File: src/rtl/z80_io_lcd_bridge_if.sv
// Z80 I/O bus bundle between the CPU-side pins and the I/O port bridge.
interface z80_io_lcd_bridge_if #(
    parameter int ADDR_W = 3
);
    logic [ADDR_W-1:0] adr;
    logic              iorq;
    logic              rd;
    logic              wr;
    logic              busrq;
    logic [7:0]        data_in;
    logic [7:0]        data_out;
    logic              data_oe;

    modport master (
        output adr, iorq, rd, wr, busrq, data_in,
        input  data_out, data_oe
    );

    modport slave (
        input  adr, iorq, rd, wr, busrq, data_in,
        output data_out, data_oe
    );
endinterface

File: src/rtl/z80_io_lcd_bridge.sv
// Z80 I/O port bridge: synchronised strobes, byte output registers,
// HD44780 write-cycle sequencer with status port and keyboard read enable.
module z80_io_lcd_bridge #(
    parameter int ADDR_W    = 3,
    parameter int NREG      = 2,
    parameter int REG_BASE  = 6,
    parameter int LCD_ADDR  = 5,
    parameter int KBD_ADDR  = 6,
    parameter int SYNC_ST   = 2,
    parameter int SETUP_CYC = 2,
    parameter int E_CYC     = 12,
    parameter int HOLD_CYC  = 2
) (
    input  logic                in_clock,
    input  logic                rst,
    z80_io_lcd_bridge_if.slave  bus,
    output logic [8*NREG-1:0]   reg_out,
    output logic                led,
    output logic                lcd_e,
    output logic                lcd_rs,
    output logic                lcd_rw,
    output logic [7:0]          lcd_d,
    output logic                kbd_n
);
    localparam int MAX_SE  = (SETUP_CYC > E_CYC) ? SETUP_CYC : E_CYC;
    localparam int MAX_CYC = (MAX_SE > HOLD_CYC) ? MAX_SE : HOLD_CYC;
    localparam int CNT_W   = $clog2(MAX_CYC + 1);

    typedef enum logic [1:0] {IDLE, SETUP, PULSE, HOLD} state_t;

    logic [SYNC_ST-1:0] iorq_sync, rd_sync, wr_sync;
    logic               wr_act, rd_act, wr_act_q, rd_act_q;
    logic               wr_evt, rd_end, wr_evt_en;
    logic               rd_pin, lcd_sel, kbd_sel;
    logic [7:0]         regs [NREG];
    state_t             state, state_d;
    logic [CNT_W-1:0]   cnt, cnt_d;
    logic               load, ovr_set, ovr_clr, overrun, busy;

    assign wr_act    = ~iorq_sync[SYNC_ST-1] & ~wr_sync[SYNC_ST-1];
    assign rd_act    = ~iorq_sync[SYNC_ST-1] & ~rd_sync[SYNC_ST-1];
    assign wr_evt    = wr_act & ~wr_act_q;
    assign rd_end    = ~rd_act & rd_act_q;
    assign wr_evt_en = wr_evt & bus.busrq;

    assign lcd_sel = (bus.adr == ADDR_W'(LCD_ADDR));
    assign kbd_sel = (bus.adr == ADDR_W'(KBD_ADDR));
    assign rd_pin  = bus.busrq & ~bus.iorq & ~bus.rd;

    assign busy         = (state != IDLE);
    assign bus.data_oe  = rd_pin & lcd_sel;
    assign bus.data_out = {busy, overrun, 6'b0};
    assign kbd_n        = ~(rd_pin & kbd_sel);
    assign led          = regs[0][0];
    assign ovr_clr      = rd_end & bus.busrq & lcd_sel;

    // Strobe synchronisers and edge-detect history (idle level is high).
    always_ff @(posedge in_clock or negedge rst) begin
        if (!rst) begin
            iorq_sync <= '1;
            rd_sync   <= '1;
            wr_sync   <= '1;
            wr_act_q  <= 1'b0;
            rd_act_q  <= 1'b0;
        end else begin
            iorq_sync <= {iorq_sync[SYNC_ST-2:0], bus.iorq};
            rd_sync   <= {rd_sync[SYNC_ST-2:0], bus.rd};
            wr_sync   <= {wr_sync[SYNC_ST-2:0], bus.wr};
            wr_act_q  <= wr_act;
            rd_act_q  <= rd_act;
        end
    end

    // Output byte registers, written on a decoded OUT.
    always_ff @(posedge in_clock or negedge rst) begin
        if (!rst) begin
            for (int unsigned i = 0; i < NREG; i++) regs[i] <= '0;
        end else if (wr_evt_en) begin
            for (int unsigned i = 0; i < NREG; i++)
                if (bus.adr == ADDR_W'(REG_BASE + i)) regs[i] <= bus.data_in;
        end
    end

    // Flatten register array onto the output bus.
    always_comb begin
        reg_out = '0;
        for (int unsigned i = 0; i < NREG; i++) reg_out[8*i +: 8] = regs[i];
    end

    // LCD sequencer next-state, counter reload and overrun detection.
    always_comb begin
        state_d = state;
        cnt_d   = cnt;
        load    = 1'b0;
        ovr_set = 1'b0;
        case (state)
            IDLE: if (wr_evt_en && lcd_sel) begin
                load    = 1'b1;
                cnt_d   = CNT_W'(SETUP_CYC - 1);
                state_d = SETUP;
            end
            SETUP: if (cnt == '0) begin
                cnt_d   = CNT_W'(E_CYC - 1);
                state_d = PULSE;
            end else cnt_d = cnt - CNT_W'(1);
            PULSE: if (cnt == '0) begin
                cnt_d   = CNT_W'(HOLD_CYC - 1);
                state_d = HOLD;
            end else cnt_d = cnt - CNT_W'(1);
            HOLD: if (cnt == '0) state_d = IDLE;
                  else cnt_d = cnt - CNT_W'(1);
            default: state_d = IDLE;
        endcase
        if (state != IDLE && wr_evt_en && lcd_sel) ovr_set = 1'b1;
        if (!bus.busrq) begin
            state_d = IDLE;
            load    = 1'b0;
        end
    end

    // LCD sequencer state, registered E, latched transfer fields, overrun flag.
    always_ff @(posedge in_clock or negedge rst) begin
        if (!rst) begin
            state   <= IDLE;
            cnt     <= '0;
            lcd_e   <= 1'b0;
            lcd_d   <= '0;
            lcd_rs  <= 1'b0;
            lcd_rw  <= 1'b0;
            overrun <= 1'b0;
        end else begin
            state <= state_d;
            cnt   <= cnt_d;
            lcd_e <= (state_d == PULSE);
            if (load) begin
                lcd_d  <= bus.data_in;
                lcd_rs <= regs[0][2];
                lcd_rw <= regs[0][1];
            end
            // a set in the same cycle as a clearing read wins
            if (ovr_set)      overrun <= 1'b1;
            else if (ovr_clr) overrun <= 1'b0;
        end
    end
endmodule
File: src/flat_wrapper.sv
// flat-port wrapper written by rule: the top's interface ports become plain ports
module z80_io_lcd_bridge_flat 
#(
    parameter int ADDR_W    = 3,
    parameter int NREG      = 2,
    parameter int REG_BASE  = 6,
    parameter int LCD_ADDR  = 5,
    parameter int KBD_ADDR  = 6,
    parameter int SYNC_ST   = 2,
    parameter int SETUP_CYC = 2,
    parameter int E_CYC     = 12,
    parameter int HOLD_CYC  = 2
)
  (in_clock, rst, reg_out, led, lcd_e, lcd_rs, lcd_rw, lcd_d, kbd_n, bus_adr, bus_iorq, bus_rd, bus_wr, bus_busrq, bus_data_in, bus_data_out, bus_data_oe);
  z80_io_lcd_bridge_if #(.ADDR_W(ADDR_W)) bus_i ();
  input  logic in_clock;
  input  logic rst;
  output logic [8*NREG-1:0] reg_out;
  output logic led;
  output logic lcd_e;
  output logic lcd_rs;
  output logic lcd_rw;
  output logic [7:0] lcd_d;
  output logic kbd_n;
  input wire logic [$bits(bus_i.adr)-1:0] bus_adr;
  input wire logic [$bits(bus_i.iorq)-1:0] bus_iorq;
  input wire logic [$bits(bus_i.rd)-1:0] bus_rd;
  input wire logic [$bits(bus_i.wr)-1:0] bus_wr;
  input wire logic [$bits(bus_i.busrq)-1:0] bus_busrq;
  input wire logic [$bits(bus_i.data_in)-1:0] bus_data_in;
  output wire logic [$bits(bus_i.data_out)-1:0] bus_data_out;
  output wire logic [$bits(bus_i.data_oe)-1:0] bus_data_oe;
  assign bus_i.adr = bus_adr;
  assign bus_i.iorq = bus_iorq;
  assign bus_i.rd = bus_rd;
  assign bus_i.wr = bus_wr;
  assign bus_i.busrq = bus_busrq;
  assign bus_i.data_in = bus_data_in;
  assign bus_data_out = bus_i.data_out;
  assign bus_data_oe = bus_i.data_oe;
  z80_io_lcd_bridge #(.ADDR_W(ADDR_W), .NREG(NREG), .REG_BASE(REG_BASE), .LCD_ADDR(LCD_ADDR), .KBD_ADDR(KBD_ADDR), .SYNC_ST(SYNC_ST), .SETUP_CYC(SETUP_CYC), .E_CYC(E_CYC), .HOLD_CYC(HOLD_CYC)) u_core (.in_clock(in_clock), .rst(rst), .bus(bus_i), .reg_out(reg_out), .led(led), .lcd_e(lcd_e), .lcd_rs(lcd_rs), .lcd_rw(lcd_rw), .lcd_d(lcd_d), .kbd_n(kbd_n));
endmodule
File: config.mk
export PLATFORM = asap7
export DESIGN_NAME = z80_io_lcd_bridge_flat
export DESIGN_NICKNAME = d
export VERILOG_FILES = /design/src/rtl/z80_io_lcd_bridge_if.sv /design/src/rtl/z80_io_lcd_bridge.sv /design/src/flat_wrapper.sv
export SDC_FILE = /design/constraint.sdc
export NUM_CORES = 1
export LEC_CHECK = 0
export BUFFER_PORTS_ARGS = -buffer_cell BUFx4_ASAP7_75t_R
export CAP_MARGIN = 30
export CORE_UTILIZATION = 40
export CORNER = TC
export DETAILED_ROUTE_END_ITERATION = 8
export PLACE_DENSITY = 0.64
export RECOVER_POWER = 50
export SLEW_MARGIN = 30
export SYNTH_ARGS = -nofsm -noshare
export SYNTH_HDL_FRONTEND = slang
export SYNTH_SLANG_ARGS = --single-unit
File: constraint.sdc
# times in ps, capacitances in fF
create_clock -name in_clock -period 230 [get_ports in_clock]
set_clock_uncertainty 5 [all_clocks]
set_input_delay 46 -clock in_clock [delete_from_list [all_inputs] [get_ports in_clock]]
set_output_delay 46 -clock in_clock [all_outputs]
set_load 1 [all_outputs]
* Word level (Yosys, flattened, before mapping)
Index checks and enable logic that the tools add are counted.
** Word-level totals
- Bits of input ports :: 17
- Output and inout port bits :: 38
- Word-level logic and storage cells :: 70
- Register bits :: 42
** Cells by class
- Bitwise gates (word level) :: 19
- Add/sub/neg operators :: 1
- Equality and inequality tests :: 9
- Reductions and logical operators :: 10
- Muxes and demuxes :: 17
** Operators by type and width (count)
- $mux W4 :: 4
- $pmux W4 S4 :: 1
- $and A1 B1 Y1 :: 11
- $mux W2 :: 5
- $eq A3 B3 Y1 const B :: 3
- $not A1 Y1 :: 8
- $pmux W2 S4 :: 1
- $eq A2 B2 Y1 const B :: 3
- $mux W1 :: 6
- $reduce_and A2 Y1 :: 3
- $logic_not A4 Y1 :: 1
- $reduce_bool A2 Y1 :: 2
- $sub A4 B1 Y4 const B :: 1
- $logic_and A1 B1 Y1 :: 3
- $eq A2 B1 Y1 const B :: 1
- $logic_not A2 Y1 :: 1
- $ne A2 B1 Y1 const B :: 1
- $ne A2 B2 Y1 const B :: 1

* Logic depth before layout (Yosys ltp)
Gate-level depths: netlist (run 1).
- Word-level depth :: 9
- Mapped depth :: 6
- Gate-level depth less buffers :: 4

* Worst setup path after synthesis (run 1)
OpenSTA, ideal clock, no wires.
- Path type :: reg2reg
- Start point :: register u_core.state[1]
- End point :: register u_core.lcd_rs
- Path buffers :: 2
- Arrival time :: 212.9 ps
- Clock period less this slack :: 236.7 ps
- Library setup time :: 18.8 ps
- Slack :: -6.7 ps
- Stages on the path, launching flop included :: 7
- Required time :: 206.2 ps
- Cell sequence :: DFFASRHQNx1 -> BUFx6f -> NAND2x2 -> OR5x1 -> BUFx6f -> NAND2x1 -> OA21x2
** Between the ends
- Longest elaborated chain between the ends :: 3
** Ends and longest elaborated chain
- from (decl) :: RTL line z80_io_lcd_bridge.sv:36 : state_t state, state_d;
- from (signal assigned) :: RTL line z80_io_lcd_bridge.sv:132 : state <= state_d;
- $logic_not A2 Y1 :: RTL line z80_io_lcd_bridge.sv:96 : case (state)
- $mux W1 :: RTL line z80_io_lcd_bridge.sv:96
- $mux W1 :: RTL line z80_io_lcd_bridge.sv:115 : if (!bus.busrq) begin
- to (signal assigned) :: RTL line z80_io_lcd_bridge.sv:137 : lcd_rs <= regs[0][2];
- to (decl) :: RTL line z80_io_lcd_bridge.sv:20 : output logic lcd_rs,
Every way passes these cells.
A chain may end at the register's enable or synchronous reset.

* Worst setup path after layout (run 1)
- Start point :: register u_core.state[0]
- End point :: output port bus_data_out[7]
** Between the ends
- Longest elaborated chain between the ends :: 1
** Ends and longest elaborated chain
- $reduce_bool A2 Y1 :: RTL line z80_io_lcd_bridge.sv:50 : assign busy = (state != IDLE);
- to (decl) :: RTL line flat_wrapper.sv:31 : output wire logic [$bits(bus_i.data_out)-1:0] bus_data_out;
Every way passes these cells.

==> reports/metrics.csv, run 1 <==
metric;value;unit
io_buffer_count;48;
critical_path.max_fanout;2;
clockRootBuffer;BUFx2;
placeableCoreArea;67.8;um^2
setup.reg_to_reg.worst_slack;-3;ps
critical_path_class;reg2out;
hold_class;in2reg;
post-dp-hpwl;382;um
arrival;190;ps
fin_worst_hold_slack;3.71;ps
drt-total-wl;543;um
dieHeight;10.4;um
number_of_antenna_diodes;0;
detailroute.wirelength.m4;44;um
layout-area-overhead-vs-synth;40.3;%
synth.cell_area;28.2;um^2
place_inst;348;
worst_setup_path_end_kind;output port;
yosysUniqueCellTypes;26;
synth.avg_cell_area;0.146;um^2
failed_checks;setup timing;
finalWorstSetupSlack;-11.0;ps
m3RoutedLength;267;um
ys_ff_latch;42;
path_clk_slew;42;ps
critical_path.reg2reg.endpoint;u_core.lcd_d[0]$_DFFE_PN0P_;
hold_path.startpoint;bus_rd;
numCtsBuffers;5;
grt_start_max_net_pins;43;
max_freq;4.15;GHz
timing.rr.start;u_core.state[0]$_DFF_PN0_;
timing.critical_path.required;179;ps
route.detailed.vias_per_inst;5.35;
drt-m2-wl;201;um
die_w;10.4;um
die_area;108;um^2
clock-sinks;42;
placementRows;30;
drive_above_1_share;0.372;
timing.hold.worst_path_depth;2;
utilization;0.584;
grt_setup_unrepaired;yes;
initial_utilization;0.416;
tritoncts;done;
detail_route.first_pass.iterations;2;
worstRegToRegCells;5;
finalHoldViolCount;0;
part_of_the_cycle_the_worst_path_needs;1.05;
final-max-slew-violation-count;0;
routedWlPerCell;1.46;um
power.static_leakage;30.4;nW
design_power_total;0.582;mW
pin_count;55;
worstSkewPairLatency;56;ps
slew_headroom;0.388;
ctsLongestPathBuffers;2;
power_density;14700;nW/um^2
synth.yosys.seq_area_share;0.564;
grt_pass1_vias;1939;
drcViolationCount;0;
timing.critical_path.from_type;flip-flop;
grt_usage;0.0609;
grt_overflow;0;
post-route-min-period;241;ps
hold-path-endpoint;u_core.rd_sync[0]$_DFF_PN1_;
place_worst_setup_slack;4.54;ps
timing.max_cap.violations;0;
finalNetCount;328;
cts_htree_levels;2;
finish.cell_count_without_fillers;372;
dr.first_iter.drc_count;21;
tightestPinTransition;196;ps
postSynthCellCount;193;
grt_first_pass_wirelength;858;um
setup_viol;7;
gp_routability_congestion;0.522;
worst_vdd_rail_ir_drop;3.20;mV
outcome;finished, violations left;
detailroute.via_count;1992;
yosys_warnings;1;
final_antenna_net_count;0;
## registers in the layout (all words and copies together), names as in the netlist
register,cells
u_core.cnt,4
u_core.iorq_sync,2
u_core.lcd_d,8
u_core.lcd_e,1
u_core.lcd_rs,1
u_core.lcd_rw,1
u_core.led,1
u_core.overrun,1
u_core.rd_act_q,1
u_core.rd_sync,2
u_core.reg_out,15
u_core.state,2
u_core.wr_act_q,1
u_core.wr_sync,2
## through the flow
stage	setup TNS (ps)	cell area, um^2
after floorplan	-29.5	30.2
after global placement	0	37.1
after detailed placement	0	37.1
after CTS	-12.2	38.4
after global routing	-72.6	39.6
final	-26.4	39.6
## worst max-delay path by stage
stage / cells after the start / start / end / slack, ps
2_1_floorplan: 6 / u_core.state[1]$_DFF_PN0_ / u_core.lcd_rs$_DFFE_PN0P_ / -3
3_3_place_gp: 6 / bus_busrq / u_core.lcd_d[5]$_DFFE_PN0P_ / 5
3_5_place_dp: 5 / bus_busrq / u_core.state[0]$_DFF_PN0_ / 5
4_1_cts: 3 / u_core.state[0]$_DFF_PN0_ / bus_data_out[7] / -12
5_1_grt: 3 / u_core.state[1]$_DFF_PN0_ / bus_data_out[7] / -18
6_report: 3 / u_core.state[0]$_DFF_PN0_ / bus_data_out[7] / -11
## timing repair
item	4_1_cts	5_1_grt
gates resized for setup	4	10
hold endpoints to repair	35	2
gates cloned	0	2
endpoints found under the setup margin	1	16
setup buffers	2	6
hold buffers	4	2
pin swaps	1	2
## report_power, final
group / leakage (nW) / internal (mW) / switching (mW)
clock: 0.878 / 0.0454 / 0.0762
sequential: 7.56 / 0.231 / 0.0261
combinational: 21.9 / 0.122 / 0.0815
## cell usage in the layout, fill, tap and decap left out, types with 2 or more instances in the layout
master and count:
NOR2x1 18, TIEHIx1 42, DFFASRHQNx1 42, INVx1 38, BUFx4 44, OR5x1 3, BUFx4f 2, BUFx6f 5
AND3x1 5, TIELOx1 6, AND2x2 3, AND4x2 2, AND4x1 3, NAND2x1 10, BUFx2 13, BUFx3 21
OR3x1 4, OAI21x1 2, OA21x2 14, AO21x1 18, NAND2x2 6
## Yosys cell counts
cell type / n / area, um^2
AND2x2: 3 / 0.262
AND3x1: 5 / 0.437
AND4x1: 4 / 0.408
AND4x2: 1 / 0.117
AO21x1: 18 / 1.57
AO221x1: 1 / 0.146
AO22x1: 1 / 0.131
AOI211x1: 1 / 0.175
BUFx2: 9 / 0.656
BUFx3: 3 / 0.262
BUFx6f: 3 / 0.437
DFFASRHQNx1: 42 / 15.9
INVx1: 39 / 1.71
NAND2x1: 15 / 1.31
NAND2x2: 1 / 0.146
NOR2x1: 18 / 1.57
OA21x2: 14 / 1.43
OAI21x1: 2 / 0.233
OAI22x1: 1 / 0.146
OR2x2: 1 / 0.0875
OR3x1: 4 / 0.350
OR4x1: 1 / 0.102
OR5x1: 3 / 0.350
TIEHIx1: 1 / 0.0437
TIELOx1: 1 / 0.0437
XNOR2x2: 1 / 0.160
## kinds of logic (layout without fill, tap and decap cells)
family                 after synthesis  in the layout  share of synthesized area
AO/OA/AOI/OAI                       38             38                      0.136
XOR/XNOR                             1              1                    0.00568
buffers and inverters               54            127                      0.109
flip-flops                          42             42                      0.564
other                                2             48                    0.00310
AND/OR/NAND/NOR                     56             56                      0.182
## layer usage
layer  share of wire  vias up  global-route usage
M7                 0        -                   0
M5             0.055        0              0.0315
M6                 0        0                   0
M1                 -      783                   -
M2              0.37     1071               0.120
M4             0.081       36              0.0225
M3              0.49      102               0.124
## area by class of cell
class | count | area (um^2)
clock buffer | 6 | 0.569
clock inverter | 2 | 0.190
multi-input combinational | 95 | 9.45
sequential | 42 | 15.9
inverter | 39 | 1.72
fill | 388 | 28.2
timing repair buffer | 80 | 7.87
tap | 60 | 1.75
tie | 48 | 2.10
## critical path, cell delays in order, from the launching register on
cell	delay (ps)
DFFASRHQNx1	80
NAND2x2	20
BUFx6f	20
BUFx6f	14
Note: power is estimated with default switching activity, not from simulation.
==> run 2: changes to the inputs <==
--- a/config.mk
+++ b/config.mk
@@ -10,7 +10,7 @@
 export CORE_UTILIZATION = 40
 export CORNER = TC
 export DETAILED_ROUTE_END_ITERATION = 8
-export PLACE_DENSITY = 0.64
+export PLACE_DENSITY = 0.62
 export RECOVER_POWER = 50
 export SLEW_MARGIN = 30
 export SYNTH_ARGS = -nofsm -noshare
==> constraint.sdc (replaced) <==
# times in ps, capacitances in fF
create_clock -name in_clock -period 300 [get_ports in_clock]
set_clock_uncertainty 5 [all_clocks]
set_input_delay 60 -clock in_clock [delete_from_list [all_inputs] [get_ports in_clock]]
set_output_delay 60 -clock in_clock [all_outputs]
set_load 1 [all_outputs]
==> run 2 against run 1 <==
Against the previous run: the run now ends clean; cell count fell by 7.0%; first-iteration DRC count decreased by 9.5%; utilization fell by 4.1 points; power fell by 26%; critical path depth fell by 1; clock power fell by 21%; critical path type unchanged; largest cell class unchanged.
==> reports/metrics.csv, run 2 (synthesis results as in run 1) <==
metric;value;unit;change
detailroute.via_count;1906;;-4.3%
die_w;10.4;um;unchanged
path_clk_slew;36;ps;-6 ps
timing.critical_path.from_type;flip-flop;;
cts_htree_levels;2;;unchanged
layout-area-overhead-vs-synth;30.4;%;
final_antenna_net_count;0;;unchanged
timing.rr.start;u_core.state[0]$_DFF_PN0_;;
dieHeight;10.4;um;unchanged
route.detailed.vias_per_inst;5.51;;+2.9%
global_route.usage.m2;0.123;;+0.00254
post-dp-hpwl;384;um;+0.42%
slew_headroom;0.404;;+0.0159
worstSkewPairLatency;53;ps;-3 ps
final.fill_count;389;;+0.26%
timing.max_cap.violations;0;;unchanged
fin_tns_setup;0;ps;+26.4 ps
detail_route.first_pass.iterations;2;;unchanged
hold_path.startpoint;bus_wr;;
placeableCoreArea;67.8;um^2;unchanged
final-max-slew-violation-count;0;;unchanged
grt_setup_unrepaired;no;;
place_worst_setup_slack;42.4;ps;+37.8 ps
initial_utilization;0.416;;unchanged
max_freq;3.69;GHz;
io_buffer_count;48;;unchanged
cts_repair_resize_count;0;;-4
placed_area;35.8;um^2;-3.5%
numCtsBuffers;5;;unchanged
critical_path_class;reg2out;;
placementRows;30;;unchanged
routedWlPerCell;1.48;um;+1.2%
tritoncts;done;;
finalWorstSetupSlack;28.7;ps;+39.7 ps
final_design_area_no_fill;36.8;um^2;-7.0%
timing.critical_path.required;235;ps;+56 ps
clockRootBuffer;BUFx2;;
finalNetCount;302;;-7.9%
most-common-layout-cells;47 x BUFx4, 42 x DFFASRHQNx1, 42 x TIEHIx1;;
design_power_total;0.432;mW;-26%
power_density;11700;nW/um^2;-20%
worst_vdd_rail_ir_drop;2.68;mV;-16%
grt_most_used_layer;M2;;
setup_crit_start;u_core.state[0]$_DFF_PN0_;;
postCtsSetupRepairBufs;0;;-2
grtUsagem3;0.120;;-0.00455
number_of_antenna_diodes;0;;unchanged
utilization;0.543;;-0.0411
grt_first_pass_wirelength;847;um;-1.3%
die_area;108;um^2;unchanged
dr.first_iter.drc_count;19;;-9.5%
drcViolationCount;0;;unchanged
worst_setup_path_end_kind;output port;;
grt_usage;0.0606;;-0.000348
post-route-min-period;271;ps;
largest_register_ff_count;15;;unchanged
hold_class;in2reg;;
clock-sinks;42;;unchanged
pin_count;55;;unchanged
worstRegToRegCells;5;;unchanged
grt_overflow;0;;unchanged
setup_viol;0;;-7
drive_above_1_share;0.290;;-0.0816
critical_path.max_fanout;9;;+7
part_of_the_cycle_the_worst_path_needs;0.904;;
grt_pass1_vias;1868;;-3.7%
gp_routability_congestion;0.510;;-2.4%
outcome;finished, final reports clean;;
grt_start_max_net_pins;43;;unchanged
power.static_leakage;25.4;nW;-16%
cts_hold_buffers;0;;-4
drt-total-wl;511;um;-5.9%
tightestPinTransition;191;ps;-5.09 ps
timing.hold.worst_path_depth;2;;unchanged
ctsLongestPathBuffers;2;;unchanged
finalHoldViolCount;0;;unchanged
arrival;206;ps;+16 ps
grtUsagem4;0.0248;;+0.00222
layout_commonest_cell;BUFx4;;
## run 2: changes by cell type in the layout (fill, tap and decap cells not counted), sizes merged
cell / change
BUF: -24
INV: -2
## run 2: worst max-delay path, stage by stage, from the launching register on
cell and delay, ps:
DFFASRHQNx1 79, NAND2x2 37, BUFx4 36
## run 2: per-stage QoR
stage | cells | hold WS, ps
2_1_floorplan | 239 | 28.3
3_3_place_gp | 335 | 41.7
3_5_place_dp | 335 | 42.8
4_1_cts | 343 | 1.77
5_1_grt | 346 | 14.1
6_report | 346 | 19.8
## run 2: layout make-up
cell class | count | area, um^2 | share of cell area
well taps | 60 | 1.75 | 0.0476
inverters | 39 | 1.71 | 0.0464
clock buffers | 8 | 0.816 | 0.0222
repair buffers | 54 | 5.35 | 0.145
tie cells | 48 | 2.10 | 0.0571
multi-input cells | 95 | 9.14 | 0.249
flip-flops and latches | 42 | 15.9 | 0.433
## run 2: where the power goes
part	switching [mW]	internal, mW
registers	0.0242	0.178
logic	0.0539	0.0797
clock network	0.0511	0.0453
## run 2: layer usage
layer | wire (um) | part of all wire | up-vias
M1 | - | - | 731
M2 | 186 | 0.36 | 1040
M3 | 246 | 0.48 | 99
M4 | 44 | 0.086 | 36
M5 | 33 | 0.065 | 0
M6 | 0 | 0 | 0
M7 | 0 | 0 | -
## run 2: path summary, 6_finish.rpt
| check | end | slack (ps) |
|---|---|---|
| setup / recovery | bus_data_out[7] | 29 |
| hold / removal | u_core.wr_sync[0]$_DFF_PN1_ | 20 |
| setup reg to reg | u_core.lcd_d[7]$_DFFE_PN0P_ | 43 |
| hold reg to reg | u_core.wr_sync[1]$_DFF_PN1_ | 40 |
| max in group asynchronous | u_core.wr_sync[1]$_DFF_PN1_ | 176 |
| min in group asynchronous | u_core.rd_act_q$_DFF_PN0_ | 34 |
==> run 3: changes to the inputs <==
--- a/config.mk
+++ b/config.mk
@@ -5,12 +5,12 @@
 export SDC_FILE = /design/constraint.sdc
 export NUM_CORES = 1
 export LEC_CHECK = 0
-export BUFFER_PORTS_ARGS = -buffer_cell BUFx4_ASAP7_75t_R
 export CAP_MARGIN = 30
 export CORE_UTILIZATION = 40
 export CORNER = TC
 export DETAILED_ROUTE_END_ITERATION = 8
-export PLACE_DENSITY = 0.62
+export DONT_BUFFER_PORTS = 1
+export PLACE_DENSITY = 0.54
 export RECOVER_POWER = 50
 export SLEW_MARGIN = 30
 export SYNTH_ARGS = -nofsm -noshare
==> run 3 against run 2 <==
Against the previous run: combinational power shrank 32%; via count shrank 7.1%; routed wire length down 2.9%; sequential power about the same; worst setup slack gained 19 ps; critical path depth unchanged; highest routed layer unchanged; clock power grew 2%; global-route usage is 0.24 points lower; clock-buffer cell count is the same.
==> reports/metrics.csv, run 3 (synthesis results as in run 1) <==
metric;value;unit;change
final_antenna_net_count;0;;unchanged
detail_route.first_pass.iterations;2;;unchanged
placementRows;30;;unchanged
switching_power_total;0.123;mW;-4.8%
dr.first_iter.drc_count;63;;+44
max_stage_delay;81;ps;+2 ps
finish.cell_count_without_fillers;313;;-9.5%
detailroute.via_count;1770;;-7.1%
routedWlPerCell;1.58;um;+7.3%
timing.rr.start;u_core.iorq_sync[1]$_DFF_PN1_;;
path_cells;NAND2x2 > BUFx3;;
numCtsBuffers;5;;unchanged
tritoncts;done;;
most-common-layout-cells;42 x DFFASRHQNx1, 42 x TIEHIx1, 39 x INVx1;;
critical_path.reg2reg.endpoint;u_core.lcd_d[3]$_DFFE_PN0P_;;
number_of_antenna_diodes;0;;unchanged
cts_htree_levels;2;;unchanged
placeableCoreArea;67.8;um^2;unchanged
timing.max_cap.violations;0;;unchanged
grt_start_max_net_pins;43;;unchanged
route.detailed.vias_per_inst;5.65;;+2.7%
dieHeight;10.4;um;unchanged
pin_count;55;;unchanged
io_buffer_count;0;;-100%
p_sw_frac;0.315;;+0.0162
grt_usage;0.0582;;-0.00242
fin_tns_setup;0;ps;unchanged
outcome;finished, final reports clean;;
critical_path.max_fanout;8;;-1
grt_pass1_vias;1687;;-9.7%
part_of_the_cycle_the_worst_path_needs;0.842;;-0.0626
place_inst;288;;-14%
internal_power;0.267;mW;-12%
worstRegToRegCells;5;;unchanged
timing.hold.worst_path_depth;2;;unchanged
crit_slowest_cell;DFFASRHQNx1;;
drcViolationCount;0;;unchanged
post-dp-hpwl;357;um;-7.0%
slew_headroom;0.390;;-0.0145
ctsLongestPathBuffers;2;;unchanged
final.fill_count;383;;-1.5%
tightestPinTransition;195;ps;+4.64 ps
layout-area-overhead-vs-synth;17.1;%;
max_freq;3.96;GHz;+7.4%
finalHoldViolCount;0;;unchanged
hold_class;in2reg;;
setup_crit_start;u_core.state[0]$_DFF_PN0_;;
final-max-slew-violation-count;0;;unchanged
hold-path-endpoint;u_core.lcd_e$_DFF_PN0_;;
worst_vdd_rail_ir_drop;2.46;mV;-8.3%
setup.reg_to_reg.worst_slack;54;ps;+11 ps
power.static_leakage;19.8;nW;-22%
place_worst_setup_slack;64.3;ps;+21.9 ps
timing.critical_path.from_type;flip-flop;;
path_clk_slew;37;ps;about the same
grt_setup_unrepaired;no;;
critical_path_class;reg2out;;
clockRootBuffer;BUFx2;;
initial_utilization;0.416;;unchanged
die_w;10.4;um;unchanged
seqPwrFrac;0.516;;+0.049
finalNetCount;269;;-11%
critPathTopFamily;flip-flops;;
finalWorstSetupSlack;47.5;ps;+18.8 ps
clkPwrFrac;0.251;;+0.028
drive_above_1_share;0.198;;-0.0926
design_power_total;0.390;mW;-9.7%
worstSkewPairLatency;54;ps;about the same
arrival;188;ps;-19 ps
post-route-min-period;253;ps;-18.8 ps
die_area;108;um^2;unchanged
hold_path.startpoint;bus_busrq;;
largest_register_ff_count;15;;unchanged
worst_setup_path_end_kind;output port;;
clock-sinks;42;;unchanged
power_frac_comb;0.233;;-0.077
drt-total-wl;496;um;-2.9%
setup_viol;0;;unchanged
gp_routability_congestion;0.506;;-0.75%
timing.critical_path.required;235;ps;about the same
grt_first_pass_wirelength;801;um;-5.4%
worst-path-buf-inv;1;;unchanged
timing.critical_path.depth;2;;unchanged
power_density;11800;nW/um^2;+0.60%
grt_overflow;0;;unchanged
==> run 3: cell types whose count changed in the layout (fill, tap and decap cells not counted), sizes merged <==
cell  before  now
BUF       62   29
==> run 3: metal layers <==
metal	vias to the layer above	wire, um	global-route usage
M4	36	57	0.0351
M2	958	179	0.119
M7	-	0	0
M1	665	-	-
M6	0	0	0
M5	0	28	0.0223
M3	111	231	0.110
==> run 3: timing repair <==
item                                   CTS  global route
endpoints found under the hold margin   68             1
setup buffers                            0             0
gates resized for setup                  0             0
hold buffers                            16             1
==> run 3: how the worst max path moves through the flow <==
stage	endpoint	slack, ps
6_report	bus_data_out[7]	47
3_3_place_gp	u_core.lcd_d[4]$_DFFE_PN0P_	68
5_1_grt	bus_data_out[7]	38
3_5_place_dp	u_core.lcd_d[3]$_DFFE_PN0P_	64
4_1_cts	bus_data_out[7]	45
2_1_floorplan	u_core.lcd_rs$_DFFE_PN0P_	63
==> run 3: through the flow <==
stage           util  area (um^2)  hold slack [ps]
2_1_floorplan      -         30.2             28.3
3_3_place_gp   0.457         31.0             31.2
3_5_place_dp   0.457         31.0             30.7
4_1_cts        0.486         33.0           0.0871
5_1_grt        0.487         33.0            0.895
6_report       0.487         33.0             4.74
==> run 3: cell type report <==
class	count	area (um^2)	share of cell area
Inverter	39	1.71	0.0517
Tap cell	60	1.75	0.0530
Clock buffer	8	0.816	0.0247
Sequential cell	42	15.9	0.482
Multi-Input combinational cell	95	9.14	0.277
Timing Repair Buffer	21	1.59	0.0481
Tie cell	48	2.10	0.0636
==> run 3: power by group through the flow <==
stage	Sequential, mW	Clock, mW	Combinational (mW)
after detailed placement	0.206	0	0.0833
after global routing	0.203	0.104	0.0971
after global placement	0.206	0	0.0827
after CTS	0.201	0.0993	0.0915
after floorplan	0.203	0	0.0792
final	0.201	0.0980	0.0907
